**config.mk**
```make
export PLATFORM = asap7
export DESIGN_NAME = ldl_rr_arbiter
export DESIGN_NICKNAME = d
export VERILOG_FILES = /design/src/rtl/ldl_arb_pkg.sv /design/src/rtl/ldl_bin2hot.sv /design/src/rtl/ldl_rr_arbiter.sv
export SDC_FILE = /design/constraint.sdc
export NUM_CORES = 1
export LEC_CHECK = 0
export BUFFER_PORTS_ARGS = -buffer_cell BUFx2_ASAP7_75t_R
export CAP_MARGIN = 10
export CORE_MARGIN = 2
export CORE_UTILIZATION = 45
export CORNER = TC
export CTS_CLUSTER_DIAMETER = 20
export DETAILED_ROUTE_END_ITERATION = 12
export GPL_TIMING_DRIVEN = 0
export PLACE_DENSITY = 0.65
export SETUP_SLACK_MARGIN = 10.0
export SYNTH_ARGS = -nofsm -noshare
export SYNTH_HDL_FRONTEND = slang
export SYNTH_SLANG_ARGS = --single-unit
```
**constraint.sdc**
```tcl
# times in ps, capacitances in fF
create_clock -name clk -period 700 [get_ports clk]
set_clock_uncertainty 15 [all_clocks]
set_input_delay 70 -clock clk [delete_from_list [all_inputs] [get_ports clk]]
set_output_delay 70 -clock clk [all_outputs]
set_load 5 [all_outputs]
```
**src/rtl/ldl_arb_pkg.sv**
```systemverilog
// Shared types and constants for the round-robin grant arbiter.
package ldl_arb_pkg;

  typedef enum logic {
    IDLE  = 1'b0,
    GRANT = 1'b1
  } arb_state_e;

  localparam int HOLD_W = 8;

endpackage

```
**src/rtl/ldl_bin2hot.sv**
```systemverilog
// Binary-to-one-hot decoder with enable; output is all zero when disabled.
module ldl_bin2hot #(
  parameter int WIDTH = 2
) (
  input  logic                    en,
  input  logic [WIDTH-1:0]        x,
  output logic [(1<<WIDTH)-1:0]   y
);

  always_comb begin
    y = '0;
    if (en) y[x] = 1'b1;
  end

endmodule

```
**src/rtl/ldl_rr_arbiter.sv**
```systemverilog
// Round-robin arbiter with a registered grant index, optional hold limit and expire pulse.
// dbg_state exposes the FSM state.
module ldl_rr_arbiter
  import ldl_arb_pkg::*;
#(
  parameter int WIDTH = 2,
  parameter int HOLD  = 8
) (
  input  logic                  clk,
  input  logic                  rst,
  input  logic [(1<<WIDTH)-1:0] req,
  input  logic                  done,
  output logic                  gnt_vld,
  output logic [WIDTH-1:0]      gnt_idx,
  output logic [(1<<WIDTH)-1:0] gnt,
  output logic                  expire,
  output arb_state_e            dbg_state
);

  localparam int N = 1 << WIDTH;
  localparam logic [HOLD_W-1:0] HOLD_LAST = HOLD_W'((HOLD == 0) ? 0 : HOLD - 1);

  arb_state_e        state_q, state_d;
  logic              gnt_vld_q, gnt_vld_d;
  logic [WIDTH-1:0]  gnt_idx_q, gnt_idx_d;
  logic [WIDTH-1:0]  ptr_q, ptr_d;
  logic [HOLD_W-1:0] hold_q, hold_d;
  logic              expire_q, expire_d;

  logic [WIDTH-1:0]  base;
  logic [WIDTH:0]    pick;
  logic              release_ev;
  logic              forced;

  // First set bit searching upward from base+1; base itself is checked last.
  function automatic logic [WIDTH:0] rr_pick(input logic [N-1:0] r, input logic [WIDTH-1:0] b);
    logic [WIDTH:0]   res;
    logic [WIDTH-1:0] cand;
    res = '0;
    for (int k = N; k >= 1; k--) begin
      cand = b + WIDTH'(k);
      if (r[cand]) res = {1'b1, cand};
    end
    return res;
  endfunction

  always_comb begin
    base       = (state_q == GRANT) ? gnt_idx_q : ptr_q;
    pick       = rr_pick(req, base);
    release_ev = 1'b0;
    forced     = 1'b0;
    state_d    = state_q;
    gnt_vld_d  = gnt_vld_q;
    gnt_idx_d  = gnt_idx_q;
    ptr_d      = ptr_q;
    hold_d     = hold_q;
    expire_d   = 1'b0;

    if (state_q == GRANT) begin
      forced     = !done && (HOLD != 0) && (hold_q == HOLD_LAST);
      release_ev = done || forced;
    end

    if (state_q == IDLE || release_ev) begin
      if (pick[WIDTH]) begin
        state_d   = GRANT;
        gnt_vld_d = 1'b1;
        gnt_idx_d = pick[WIDTH-1:0];
        ptr_d     = pick[WIDTH-1:0];
        hold_d    = '0;
      end else begin
        state_d   = IDLE;
        gnt_vld_d = 1'b0;
        hold_d    = '0;
      end
      expire_d = forced;
    end else begin
      hold_d = hold_q + 1'b1;
    end
  end

  always_ff @(posedge clk) begin
    if (rst) begin
      state_q   <= IDLE;
      gnt_vld_q <= 1'b0;
      gnt_idx_q <= '0;
      ptr_q     <= WIDTH'(N - 1);
      hold_q    <= '0;
      expire_q  <= 1'b0;
    end else begin
      state_q   <= state_d;
      gnt_vld_q <= gnt_vld_d;
      gnt_idx_q <= gnt_idx_d;
      ptr_q     <= ptr_d;
      hold_q    <= hold_d;
      expire_q  <= expire_d;
    end
  end

  assign gnt_vld   = gnt_vld_q;
  assign gnt_idx   = gnt_idx_q;
  assign expire    = expire_q;
  assign dbg_state = state_q;

  ldl_bin2hot #(.WIDTH(WIDTH)) u_bin2hot (
    .en (gnt_vld_q),
    .x  (gnt_idx_q),
    .y  (gnt)
  );

endmodule

```
After elaboration in Yosys (flattened, before gate mapping)
Index checks and enable logic that the tools add are counted.

Register bits: 14.

Multiplexer cells: 18. Bitwise gates (word level): 2. Equality and inequality tests: 1. $lt $le $gt $ge: 6. Add/sub/neg operators: 4. Reduce and logical (&&, ||, !) cells: 8.

Operators with widths (number): $lt A2 B3 Y1 const B (5); $mux W3 (4); $add A8 B1 Y8 const B (1); $bmux W1 S2 (4); $eq A8 B3 Y1 const B (1); $mux W1 (7); $add A2 B2 Y2 const B (2); $mux W4 (1); $reduce_or A3 Y1 (1); $add A2 B1 Y2 const B (1); $demux W1 S2 (1); $ge A2 B1 Y1 const B (1); $logic_and A1 B1 Y1 (2); $logic_or A1 B1 Y1 (2); $mux W2 (1); $not A1 Y1 (2); $reduce_and A2 Y1 (1); $reduce_or A2 Y1 (1); $logic_not A1 Y1 (1).

Logic depth before layout (Yosys ltp)
Gate-level depths: netlist of the first run.

Depth after elaboration: 8. Depth in mapped cells: 6. Mapped depth without buffers: 5.

Modules after synthesis
From an unflattened synthesis of the first run, not the netlist that was laid out.

Cell total of the unflattened synthesis: 91. Area total of the unflattened synthesis: 11.533 um2.

By module, submodules not included: ldl_rr_arbiter (times used 1, area each 11.022 um2, sequential area each 4.082 um2, cells an instance 85); ldl_bin2hot (times used 1, area each 0.510 um2, sequential area each 0.000 um2, cells an instance 6).

Worst setup path before layout of the first run
No wires, ideal clock.

Path kind: flip-flop to flip-flop. Start: register hold_q[0]. End: register hold_q[7]. Arrival time: 229.7 ps. Buffers on the path: 0. Cell stages (with the launch flop): 6. Clock period less this slack: 260.6 ps. Library setup time: 15.9 ps. Path slack: 439.4 ps. Path through: DFFHQNx1 > OR4x2 > OR3x1 > OR2x2 > XOR2x2 > AND2x4.

Cells in the longest elaborated chain, start to end: 6. Elaborated cells between the ends (all ways): 7. Classes of those cells: add/sub: 1; eq/ne: 1; mux: 1; reduce/logical: 4.

RTL lines: start, declared (RTL line ldl_rr_arbiter.sv:27) `logic [HOLD_W-1:0] hold_q, hold_d;`; start signal, assigned (RTL line ldl_rr_arbiter.sv:95) `hold_q <= hold_d;`; $eq A8 B3 Y1 (RTL line ldl_rr_arbiter.sv:60) `forced = !done && (HOLD != 0) && (hold_q == HOLD_LAST);`; $logic_and A1 B1 Y1 (RTL line ldl_rr_arbiter.sv:60); $logic_or A1 B1 Y1 (RTL line ldl_rr_arbiter.sv:61) `release_ev = done || forced;`; $mux W1 (RTL line ldl_rr_arbiter.sv:59) `if (state_q == GRANT) begin`; $logic_or A1 B1 Y1 (RTL line ldl_rr_arbiter.sv:64) `if (state_q == IDLE || release_ev) begin`; $reduce_or A2 Y1 (no line).

Parallel ways exist; a longest one is shown, timed or not. A chain may end at the register's enable or synchronous reset.

Worst setup path after layout of the first run
Start: register gnt_idx_q[1] (netlist: gnt_idx[1]). End: output gnt[2].

Cells in the longest elaborated chain, start to end: 5. Elaborated cells between the ends (all ways): 6. Classes of those cells: order compare: 2; mux: 3; reduce/logical: 1.

RTL lines: start, declared (RTL line ldl_rr_arbiter.sv:25) `logic [WIDTH-1:0] gnt_idx_q, gnt_idx_d;`; start signal, assigned (RTL line ldl_rr_arbiter.sv:93) `gnt_idx_q <= gnt_idx_d;`; $lt A2 B3 Y1 (implied by the code) or $ge A2 B1 Y1 (tied branches) (RTL line ldl_bin2hot.sv:12) `if (en) y[x] = 1'b1;`; $logic_and A1 B1 Y1 (implied by the code) (RTL line ldl_bin2hot.sv:12); $mux W1 (implied by the code) (RTL line ldl_bin2hot.sv:12); $demux W1 S2 * (RTL line ldl_bin2hot.sv:12); $mux W4 * (RTL line ldl_bin2hot.sv:12); end, declared (RTL line ldl_rr_arbiter.sv:15) `output logic [(1<<WIDTH)-1:0] gnt,`.

Mark *: on every way between the ends. The rest lies on a longest branch, timed or not.

==> results.md, run 1 <==
* Nets at 123
* FF-to-FF End: hold_q[7]$_SDFF_PP0_
* Vias in the first global route at 808
* Crit path largest cell delay at 73 ps
* Die height at 9.13 um
* Final wirelength at 213 um
* Crit path DAT at 199 ps
* Crit end category: output pin
* Hold_buf cts at 0
* Outcome: completed
* Final worst setup slack at 416 ps
* Net Count, Synth at 103
* CP cell instances: INVx2 -> AND3x1 -> BUFx2
* Die Area at 83.3 um2
* Largest net degree at the start of global routing at 11
* Via count at 864
* WL/cell at 1.41 um
* P&R area growth vs syn at 20.9%
* Final hold viol count at 0
* R2R Setup Slk at 430 ps
* Critical Path RT at 615 ps
* Cell Rows at 18
* Storage cell area at 4.08 um2
* Vias/cell at 5.72
* CTS root buf: BUFx2
* Slowest-stage cell, CP: DFFHQNx1
* Unique cell type count in the Yosys netlist at 28
* Fillers at 137
* Static leakage at 0.0120 uW
* Post-layout util at 58.0%
* Post-CTS setup buffers at 0
* Seq/Total Area, Yosys at 34.5%
* Slew Viols, Final at 0
* Die Wd at 9.13 um
* CTS Buffer Depth at 2
* Layout cell share with drive strength beyond 1 at 42.6%
* RSZ-0062 raised after global routing: no
* GR Util All Layers at 3.13%
* GR Overflow Total at 0
* DRC viols at 0
* GPL Wtd Cong at 0.501
* Placeable core region at 24.7 um2
* H-tree depth at 1
* RR Startpoint: hold_q[0]$_SDFF_PP0_
* Placed cells at 147
* Kind of critical path: reg -> out
* Dpl hpwl at 172 um
* DR WL M3 at 86 um
* M4 wire length at 25 um
* M2 WL at 93 um
* Final TNS setup at 0 ps
* Post-Place Worst Slack at 429 ps
* Final setup viols at 0
* CTS tree: done
* Achievable Freq at 3520 MHz
* Post-CTS Resized at 0
* R2R cell count at 5
* VDD IR max at 0.00179 V
* CTS buffer count at 3
* Clk sink count at 14
* Antenna cells at 0
* Power Density at 4020 nW/um2
* Hold crit path type: in -> reg
* Min cycle time layout at 284 ps
* Multi-input gate area at 6.93 um2
* ANT nets after route at 0
* Port bufs at 15
* First DRT Iteration DRCs at 30
* CP Launch Point: gnt_idx[1]$_SDFFE_PP0P_
* Mapped cell area at 11.8 um2
* Share of the cycle needed by the critical path after routing at 40.6%
* Cell count after synthesis at 96
* Crit path launch type: flop
* First-pass iteration count of the detailed router at 3
* Synth warn at 1
* CTS clk-pin slew, worst paths at 26 ps
* First-pass GRT wire length at 348 um
* Slew HR at 79.7%
* Number of I/O pins at 16
* Crit path max fanout at 6
* Max Cap Viol at 0
* #FFs+latches synth at 14
* Slew at the pin closest to its max-slew limit at 64.9 ps
* Crit path to: gnt[2]
* Initial core utilization at 48.0%
* Clock Latency Late Sink at 43 ps
* Syn Area/Cell at 0.123 um2
* Non-Filler Instances at 151
worst min path at each step:
stage / startpoint / end / slack, ps / cells past startpoint
3_3_place_gp: hold_q[5]$_SDFF_PP0_ / hold_q[5]$_SDFF_PP0_ / 54 / 2
3_5_place_dp: ptr_q[1]$_SDFFE_PP1P_ / ptr_q[1]$_SDFFE_PP1P_ / 54 / 2
6_report: rst / ptr_q[0]$_SDFFE_PP1P_ / 37 / 2
2_1_floorplan: ptr_q[1]$_SDFFE_PP1P_ / ptr_q[1]$_SDFFE_PP1P_ / 50 / 2
5_1_grt: rst / ptr_q[0]$_SDFFE_PP1P_ / 36 / 2
4_1_cts: rst / ptr_q[0]$_SDFFE_PP1P_ / 37 / 2
cell type report:
type / count / share of cell area [%]
clock buffers: 4 / 2.34
flip-flops and latches: 14 / 28.5
repair buffers: 15 / 7.64
plain buffers: 2 / 1.53
multi-input cells: 67 / 48.4
well taps: 36 / 7.33
inverters: 13 / 4.28
cells in the final DEF, fill, tap and decap left out, types with 2 or more instances in the layout:
cell type	count
BUFx2	19
DFFHQNx1	14
INVx1	11
AND3x1	8
OA21x2	7
AO21x1	7
NAND2x1	6
OR3x1	5
AND2x2	5
OR2x2	5
OAI21x1	4
NOR2x1	3
OA211x2	2
AO32x1	2
AOI21x1	2
XOR2x2	2
Yosys cell counts, drive strengths merged:
cell type / count / area [um2]
OR2: 5 / 0.437
AO31: 1 / 0.233
OA21: 7 / 0.714
AND2: 6 / 0.583
OAI21: 4 / 0.467
AO22: 1 / 0.131
OR4: 2 / 0.219
NAND2: 6 / 0.525
AND4: 2 / 0.219
AOI21: 2 / 0.233
NOR2: 3 / 0.262
AND3: 8 / 0.700
AO32: 2 / 0.233
OA31: 1 / 0.219
AO21: 7 / 0.612
XOR2: 2 / 0.321
OA211: 2 / 0.233
OR3: 5 / 0.437
DFFHQN: 14 / 4.08
AO221: 1 / 0.146
INV: 13 / 0.612
BUF: 2 / 0.219
report_power, final:
| group | leakage [uW] | switching [uW] | internal (uW) | total, uW |
|---|---|---|---|---|
| clock network | 0.000341 | 7.75 | 7.00 | 14.8 |
| logic | 0.00854 | 9.10 | 7.45 | 16.6 |
| registers | 0.00311 | 1.31 | 25.0 | 26.3 |
sequential cells by signal (all words and copies together) (netlist names):
| register | count |
|---|---|
| hold_q | 8 |
| gnt_idx | 2 |
| ptr_q | 2 |
| expire | 1 |
| gnt_vld | 1 |
layer usage:
metal	part of all wire [%]	vias to the layer above	GRT usage, %
M1	-	370	-
M2	44	438	7.49
M3	40	49	4.80
M4	12	7	2.08
M5	3.8	0	1.15
M6	0	0	0
M7	0	-	0
logic make-up after synthesis:
kind of cell	Yosys count	synth area share (%)
AND/OR/NAND/NOR	37	28.6
AO/OA/AOI/OAI	28	27.2
flip-flops	14	34.5
buffers and inverters	15	7.02
XOR/XNOR	2	2.71
through the flow:
step,power [uW],hold slack [ps],cell area (um2)
detailed placement,43.9,53.6,14.0
global placement,43.8,53.9,14.0
floorplan,40.3,50.0,11.8
global route,59.2,36.0,14.3
CTS,57.8,36.9,14.3
finish,57.6,36.9,14.3
critical path, delay by kind of cell, from the launching register on:
kind          cells  cell delay, ps
flops             1              73
buf+inv           2              54
simple gates      1              28
No activity file was read; power rests on OpenSTA's default activity.
==> run 2, diff against run 1 <==
--- a/config.mk
+++ b/config.mk
@@ -13,7 +13,7 @@
 export CTS_CLUSTER_DIAMETER = 20
 export DETAILED_ROUTE_END_ITERATION = 12
 export GPL_TIMING_DRIVEN = 0
-export PLACE_DENSITY = 0.65
+export PLACE_DENSITY = 0.67
 export SETUP_SLACK_MARGIN = 10.0
 export SYNTH_ARGS = -nofsm -noshare
 export SYNTH_HDL_FRONTEND = slang
==> constraint.sdc (replaced) <==
# times in ps, capacitances in fF
create_clock -name clk -period 240 [get_ports clk]
set_clock_uncertainty 15 [all_clocks]
set_input_delay 24 -clock clk [delete_from_list [all_inputs] [get_ports clk]]
set_output_delay 24 -clock clk [all_outputs]
set_load 5 [all_outputs]
==> run 2 against run 1 <==
The run now ends with setup timing unresolved. Via count grew 11%. Combinational power increased to 3.4 times the previous value. Sequential share of layout area is 2.6 points lower. Clock power rose to 3.0 times the previous value. Hold slack lost 29 ps. Critical path depth is 2 higher. Cell area increased by 10%.
==> results.md, run 2 (synthesized netlist as in run 1, its figures left out) <==
* CTS clk-pin slew, worst paths at 27 ps (was 26 ps)
* Static leakage at 0.0146 uW (was 0.0120 uW)
* Crit path max fanout at 4 (was 6)
* DRC viols at 0 (unchanged)
* Slowest-stage cell, CP: DFFHQNx1 (unchanged)
* Slew Viols, Final at 0 (unchanged)
* Crit path DAT at 268 ps (was 199 ps)
* Max FFs per register at 8 (unchanged)
* Antenna cells at 0 (unchanged)
* VDD IR max at 0.00430 V (was 0.00179 V)
* Critical Path RT at 258 ps (was 615 ps)
* CTS root buf: BUFx2 (unchanged)
* Initial core utilization at 48.0% (unchanged)
* Power Density at 11200 nW/um2 (was 4020 nW/um2)
* Number of I/O pins at 16 (unchanged)
* Final worst setup slack at -9.76 ps (was 416 ps)
* Largest net degree at the start of global routing at 10 (was 11)
* Crit path launch type: flop (unchanged)
* Max Cap Viol at 0 (unchanged)
* Crit path largest cell delay at 65 ps (was 73 ps)
* GR Overflow Total at 0 (unchanged)
* Final wirelength at 235 um (was 213 um)
* Min cycle time layout at 250 ps
* Non-Filler Instances at 166 (was 151)
* First DRT Iteration DRCs at 33 (was 30)
* CTS buffer count at 3 (unchanged)
* Clk sink count at 14 (unchanged)
* P&R area growth vs syn at 33.3% (was 20.9%)
* GR Util All Layers at 3.48% (was 3.13%)
* Crit end category: flop (was output pin)
* Final hold viol count at 0 (unchanged)
* Fillers at 157 (was 137)
* RSZ-0062 raised after global routing: yes (was no)
* Largest reg by FF count: hold_q (unchanged)
* Commonest non-fill, non-tap cell in the layout: BUFx3 (was BUFx2)
* Placed cells at 147 (unchanged)
* Share of the cycle needed by the critical path after routing at 104%
* Vias in the first global route at 909 (was 808)
* Die height at 9.13 um (unchanged)
* Via count at 961 (was 864)
* CTS Buffer Depth at 2 (unchanged)
* First-pass iteration count of the detailed router at 2 (was 3)
* Cell Rows at 18 (unchanged)
* WL/cell at 1.42 um (was 1.41 um)
* Placeable core region at 24.7 um2 (unchanged)
* Die Wd at 9.13 um (unchanged)
* Delay-heaviest family, CP: simple AND/OR/NAND/NOR gates (was flip-flops)
* Die Area at 83.3 um2 (unchanged)
* Slew at the pin closest to its max-slew limit at 57.7 ps (was 64.9 ps)
* Port bufs at 15 (unchanged)
* CTS tree: done (unchanged)
* Most frequent cells in the layout: 18 x BUFx3, 16 x BUFx2, 14 x DFFHQNx1 (was 19 x BUFx2, 14 x DFFHQNx1, 11 x INVx1)
* Achievable Freq at 4000 MHz
* First-pass GRT wire length at 391 um (was 348 um)
* CP cell instances: OR4x2 -> OR3x1 -> OR2x2 -> XOR2x2 -> AND2x4 (was INVx2 -> AND3x1 -> BUFx2)
* Clock Latency Late Sink at 43 ps (about the same)
* Violated checks: setup timing
* Outcome: complete, but fails checks (was completed)
* Final setup viols at 4 (was 0)
* Nets at 138 (was 123)
* Layout cell share with drive strength beyond 1 at 50.8% (was 42.6%)
* H-tree depth at 1 (unchanged)
* Kind of critical path: reg -> reg (was reg -> out)
* Post-Place Worst Slack at -29.6 ps (was 429 ps)
* CP bufs+invs at 0 (was 2)
* Vias/cell at 5.79 (was 5.72)
* Slew HR at 82.0% (was 79.7%)
* Hold crit path type: in -> reg (unchanged)
* GPL Wtd Cong at 0.508 (was 0.501)
* ANT nets after route at 0 (unchanged)
* Dpl hpwl at 178 um (was 172 um)
==> run 2: cell count changes in the layout (fill, tap and decap cells not counted), sizes merged <==
cell and change:
BUF +15
==> run 2: where the power goes <==
group	switching, uW	leakage, uW	total (uW)	internal (uW)
combinational	29.1	0.0112	56.5	27.4
sequential	3.45	0.00311	76.3	72.8
clock	23.3	0.000341	43.8	20.4
total	55.9	0.0146	177	121
==> run 2: final cells by class <==
class	count	area (um2)	share of cell area, %
clock buffers	4	0.335	2.13
repair buffers	30	2.45	15.5
plain buffers	2	0.219	1.39
multi-input cells	67	6.98	44.3
inverters	13	0.656	4.16
flip-flops and latches	14	4.08	25.9
well taps	36	1.05	6.65
==> run 2: routing by layer <==
metal  global-route usage [%]  vias up  wire [um]
M1                          -      400          -
M5                       1.67        0         10
M4                       1.65       10         21
M6                          0        0          0
M3                       5.58       42         97
M7                          0        -          0
M2                       8.25      509        106
==> run 2: through the flow <==
| stage | setup TNS [ps] | util, % | cell area, um2 | total power [uW] | hold WS (ps) |
|---|---|---|---|---|---|
| 6_report | -21.1 | 63.9 | 15.8 | 177 | 8.03 |
| 5_1_grt | -40.5 | 63.9 | 15.8 | 182 | 6.09 |
| 4_1_cts | -32.6 | 62.8 | 15.5 | 176 | 7.37 |
| 3_5_place_dp | -54.1 | 56.7 | 14.0 | 128 | 41.8 |
| 3_3_place_gp | -49.8 | 56.7 | 14.0 | 128 | 42.1 |
| 2_1_floorplan | -29.7 | - | 11.8 | 117 | 18.6 |
==> run 2: repair_timing <==
action,in CTS,in global routing
hold buffers,1,0
pin swaps,8,7
gates resized for setup,6,2
setup buffers,11,3
hold endpoints to repair,2,0
setup endpoints to repair,12,10
==> run 2: final timing paths <==
path,cells after the start,slack (ps),startpoint,endpoint
setup / recovery,5,-10,hold_q[0]$_SDFF_PP0_,hold_q[7]$_SDFF_PP0_
hold / removal,4,8,done,expire$_SDFF_PP0_
setup reg to reg,5,-10,hold_q[0]$_SDFF_PP0_,hold_q[7]$_SDFF_PP0_
hold reg to reg,2,52,ptr_q[1]$_SDFFE_PP1P_,ptr_q[1]$_SDFFE_PP1P_
==> run 2: worst min-delay path: cells and delay by family <==
kind | cells | cell delay [ps]
and+or+nand+nor | 2 | 39
buffers and inverters | 2 | 21
==> run 3, diff against run 2 <==
--- a/config.mk
+++ b/config.mk
@@ -17,4 +17,6 @@
 export SETUP_SLACK_MARGIN = 10.0
 export SYNTH_ARGS = -nofsm -noshare
 export SYNTH_HDL_FRONTEND = slang
+export SYNTH_HIERARCHICAL = 1
+export SYNTH_MINIMUM_KEEP_SIZE = 0
 export SYNTH_SLANG_ARGS = --single-unit
==> run 3 against run 2 <==
The run still ends with setup timing unresolved. Register-to-register slack got worse by 4 ps. Wire length is 3.0% lower. Die area decreased by 1.5%. Synthesized cell count fell by 5.2%. Count of clock-buffer cells in the layout down 1. First-iteration DRC count decreased by 33%. Largest cell class unchanged. Largest power group unchanged. Highest routed layer unchanged.
==> results.md, run 3 <==
* RSZ-0062 raised after global routing: yes (unchanged)
* Sw power at 51.7 uW (was 55.9 uW)
* Max Cap Viol at 0 (unchanged)
* WL/cell at 1.47 um (was 1.42 um)
* Mapped cell area at 11.5 um2 (was 11.8 um2)
* Most frequent cells in the layout: 18 x BUFx2, 13 x DFFHQNx1, 11 x INVx1 (was 18 x BUFx3, 16 x BUFx2, 14 x DFFHQNx1)
* Via count at 932 (was 961)
* Port bufs at 15 (unchanged)
* Crit path launch type: flop (unchanged)
* Die Area at 82.1 um2 (was 83.3 um2)
* Clock Power Share at 20.2% (was 24.8%)
* Final worst setup slack at -14.0 ps (was -9.76 ps)
* Outcome: complete, but fails checks (unchanged)
* Share of the cycle needed by the critical path after routing at 106% (was 104%)
* Violated checks: setup timing (unchanged)
* First-pass GRT wire length at 376 um (was 391 um)
* Comb pwr share at 33.4% (was 32.0%)
* Post-Place Worst Slack at -28.8 ps (was -29.6 ps)
* Synth Flop Type: DFFHQNx1 (unchanged)
* Kind of critical path: reg -> reg (unchanged)
* M4 wire length at 25 um (was 21 um)
* Sw Share at 31.3% (was 31.6%)
* Synth top area share at 35.4% (was 34.5%)
* R2R Setup Slk at -14 ps (was -10 ps)
* Die height at 9.06 um (was 9.13 um)
* Crit path DAT at 277 ps (was 268 ps)
* Largest net degree at the start of global routing at 10 (unchanged)
* GPL Wtd Cong at 0.494 (was 0.508)
* Crit path max fanout at 8 (was 4)
* CTS clk-pin slew, worst paths at 24 ps (was 27 ps)
* Synth warn at 33 (was 1)
* Most instantiated cells after synthesis: 14 x DFFHQNx1, 11 x INVx1, 8 x AND2x2, 7 x AND3x1, 7 x AO21x1 (was 14 x DFFHQNx1, 11 x INVx1, 8 x AND3x1, 7 x AO21x1, 7 x OA21x2)
* VDD IR max at 0.00381 V (was 0.00430 V)
* Max FFs per register at 8 (unchanged)
* CTS buffer count at 3 (unchanged)
* GR Overflow Total at 0 (unchanged)
* Design Area, Final at 15.3 um2 (was 15.8 um2)
* Pint at 113 uW (was 121 uW)
* Layout cell share with drive strength beyond 1 at 54.6% (was 50.8%)
* #FFs+latches synth at 14 (unchanged)
* Crit end category: flop (unchanged)
* Commonest non-fill, non-tap cell in the layout: BUFx2 (was BUFx3)
* Final wirelength at 228 um (was 235 um)
* First DRT Iteration DRCs at 22 (was 33)
* P&R area growth vs syn at 32.7% (was 33.3%)
* Vias in the first global route at 840 (was 909)
* Sequential share of power at 46.4% (was 43.2%)
* Static leakage at 0.0136 uW (was 0.0146 uW)
* Largest reg by FF count: hold_q (unchanged)
* Cell count after synthesis at 91 (was 96)
* Number of I/O pins at 16 (unchanged)
* Final TNS setup at -74.7 ps (was -21.1 ps)
* First-pass iteration count of the detailed router at 2 (unchanged)
* CTS Buffer Depth at 2 (unchanged)
* Vias/cell at 6.01 (was 5.79)
* H-tree depth at 1 (unchanged)
* Placeable core region at 24.1 um2 (was 24.7 um2)
* Slew HR at 85.0% (was 82.0%)
* Power Density at 10800 nW/um2 (was 11200 nW/um2)
* Initial core utilization at 47.8% (was 48.0%)
* Most area-consuming cells after synthesis: DFFHQNx1 35%, AND2x2 6.1%, AND3x1 5.3% (was DFFHQNx1 34%, OA21x2 6.0%, AND3x1 5.9%)
* Critical Path RT at 263 ps (was 258 ps)
* Unique cell type count in the Yosys netlist at 29 (was 28)
* Syn Area/Cell at 0.127 um2 (was 0.123 um2)
* Clock Latency Late Sink at 41 ps (was 43 ps)
* Die Wd at 9.06 um (was 9.13 um)
* Cell Rows at 18 (unchanged)
* Seq/Total Area, Yosys at 35.4% (was 34.5%)
* Count leader, synth: DFFHQNx1 (unchanged)
* CTS root buf: BUFx2 (unchanged)
* Post-synth ARST share at 0% (unchanged)
* Final hold viol count at 0 (unchanged)
* Nets at 128 (was 138)
* DRC viols at 0 (unchanged)
* M2 WL at 90 um (was 106 um)
* Achievable Freq at 3940 MHz (was 4000 MHz)
* Antenna cells at 0 (unchanged)
* Hold crit path type: in -> reg (unchanged)
* DR WL M3 at 100 um (was 97 um)
* CTS tree: done (unchanged)
* Dpl hpwl at 169 um (was 178 um)
* ANT nets after route at 0 (unchanged)
* Post-synth top area cell: DFFHQNx1 (unchanged)
* GR Util All Layers at 3.57% (was 3.48%)
* Post-DP Area at 13.9 um2 (was 14.0 um2)
* Post-layout util at 63.4% (was 63.9%)
* Slew Viols, Final at 0 (unchanged)
* Net Count, Synth at 98 (was 103)
* Final setup viols at 9 (was 4)
* Slew at the pin closest to its max-slew limit at 47.9 ps (was 57.7 ps)
* Clk sink count at 14 (unchanged)
* Min cycle time layout at 254 ps (was 250 ps)
[run 3: power by group through the flow]
stage / clock (uW) / combinational, uW / sequential [uW]
final: 33.2 / 55.1 / 76.5
after global routing: 35.7 / 57.6 / 76.7
after CTS: 33.6 / 54.0 / 76.5
after detailed placement: 0 / 49.8 / 79.4
after global placement: 0 / 49.4 / 79.4
after floorplan: 0 / 39.7 / 79.0
[run 3: layer usage]
metal / vias to the layer above / GRT usage [%] / share of wire, %
M5: 0 / 1.24 / 5.3
M6: 0 / 0 / 0
M2: 497 / 7.67 / 39
M1: 372 / - / -
M7: - / 0 / 0
M3: 51 / 6.39 / 44
M4: 12 / 2.19 / 11
[run 3: repair_timing]
action / CTS / global route
setup buffers: 6 / 2
endpoints found under the setup margin: 17 / 14
hold buffers: 1 / 0
hold endpoints to repair: 2 / 0
resized for setup: 8 / 1
pin swaps: 7 / 3
cloned: 1 / 0
[run 3: worst max-delay path: stages (launching register included)]
cell	delay [ps]
DFFHQNx2	81
AND2x2	30
AO21x2	35
XNOR2x2	33
AOI221x1	19
AO32x1	35
[run 3: layout make-up]
| class | instances | area, um2 |
|---|---|---|
| Fill cell | 158 | 8.84 |
| Sequential cell | 14 | 4.10 |
| Timing Repair Buffer | 24 | 2.01 |
| Buffer | 1 | 0.0729 |
| Timing Repair inverter | 1 | 0.0437 |
| Multi-Input combinational cell | 62 | 7.13 |
| Tap cell | 36 | 1.05 |
| Inverter | 14 | 0.685 |
| Clock buffer | 3 | 0.219 |
[run 3: cells by family (layout without fill, tap and decap cells)]
logic type	after synthesis	count (layout)	synth area share (%)
AND/OR/NAND/NOR	35	35	28.6
flip-flops	14	14	35.4
XOR/XNOR	3	3	4.17
AO/OA/AOI/OAI	24	24	25.5
buffers and inverters	15	43	6.32
[run 3: worst paths after layout]
path | from | endpoint | cells past startpoint
worst max-delay path | gnt_vld$_SDFFE_PP0P_ | gnt_idx[1]$_SDFFE_PP0P_ | 5
worst min-delay path | rst | ptr_q[1]$_SDFFE_PP1P_ | 3
worst max register to register | gnt_vld$_SDFFE_PP0P_ | gnt_idx[1]$_SDFFE_PP0P_ | 5
worst min register to register | hold_q[6]$_SDFF_PP0_ | hold_q[6]$_SDFF_PP0_ | 2
[run 3: through the flow]
stage	hold slack, ps	total power [uW]	instances
global placement	42.3	129	142
global route	12.4	170	155
CTS	12.4	164	153
detailed placement	42.4	129	142
floorplan	18.6	119	91
finish	12.6	165	155
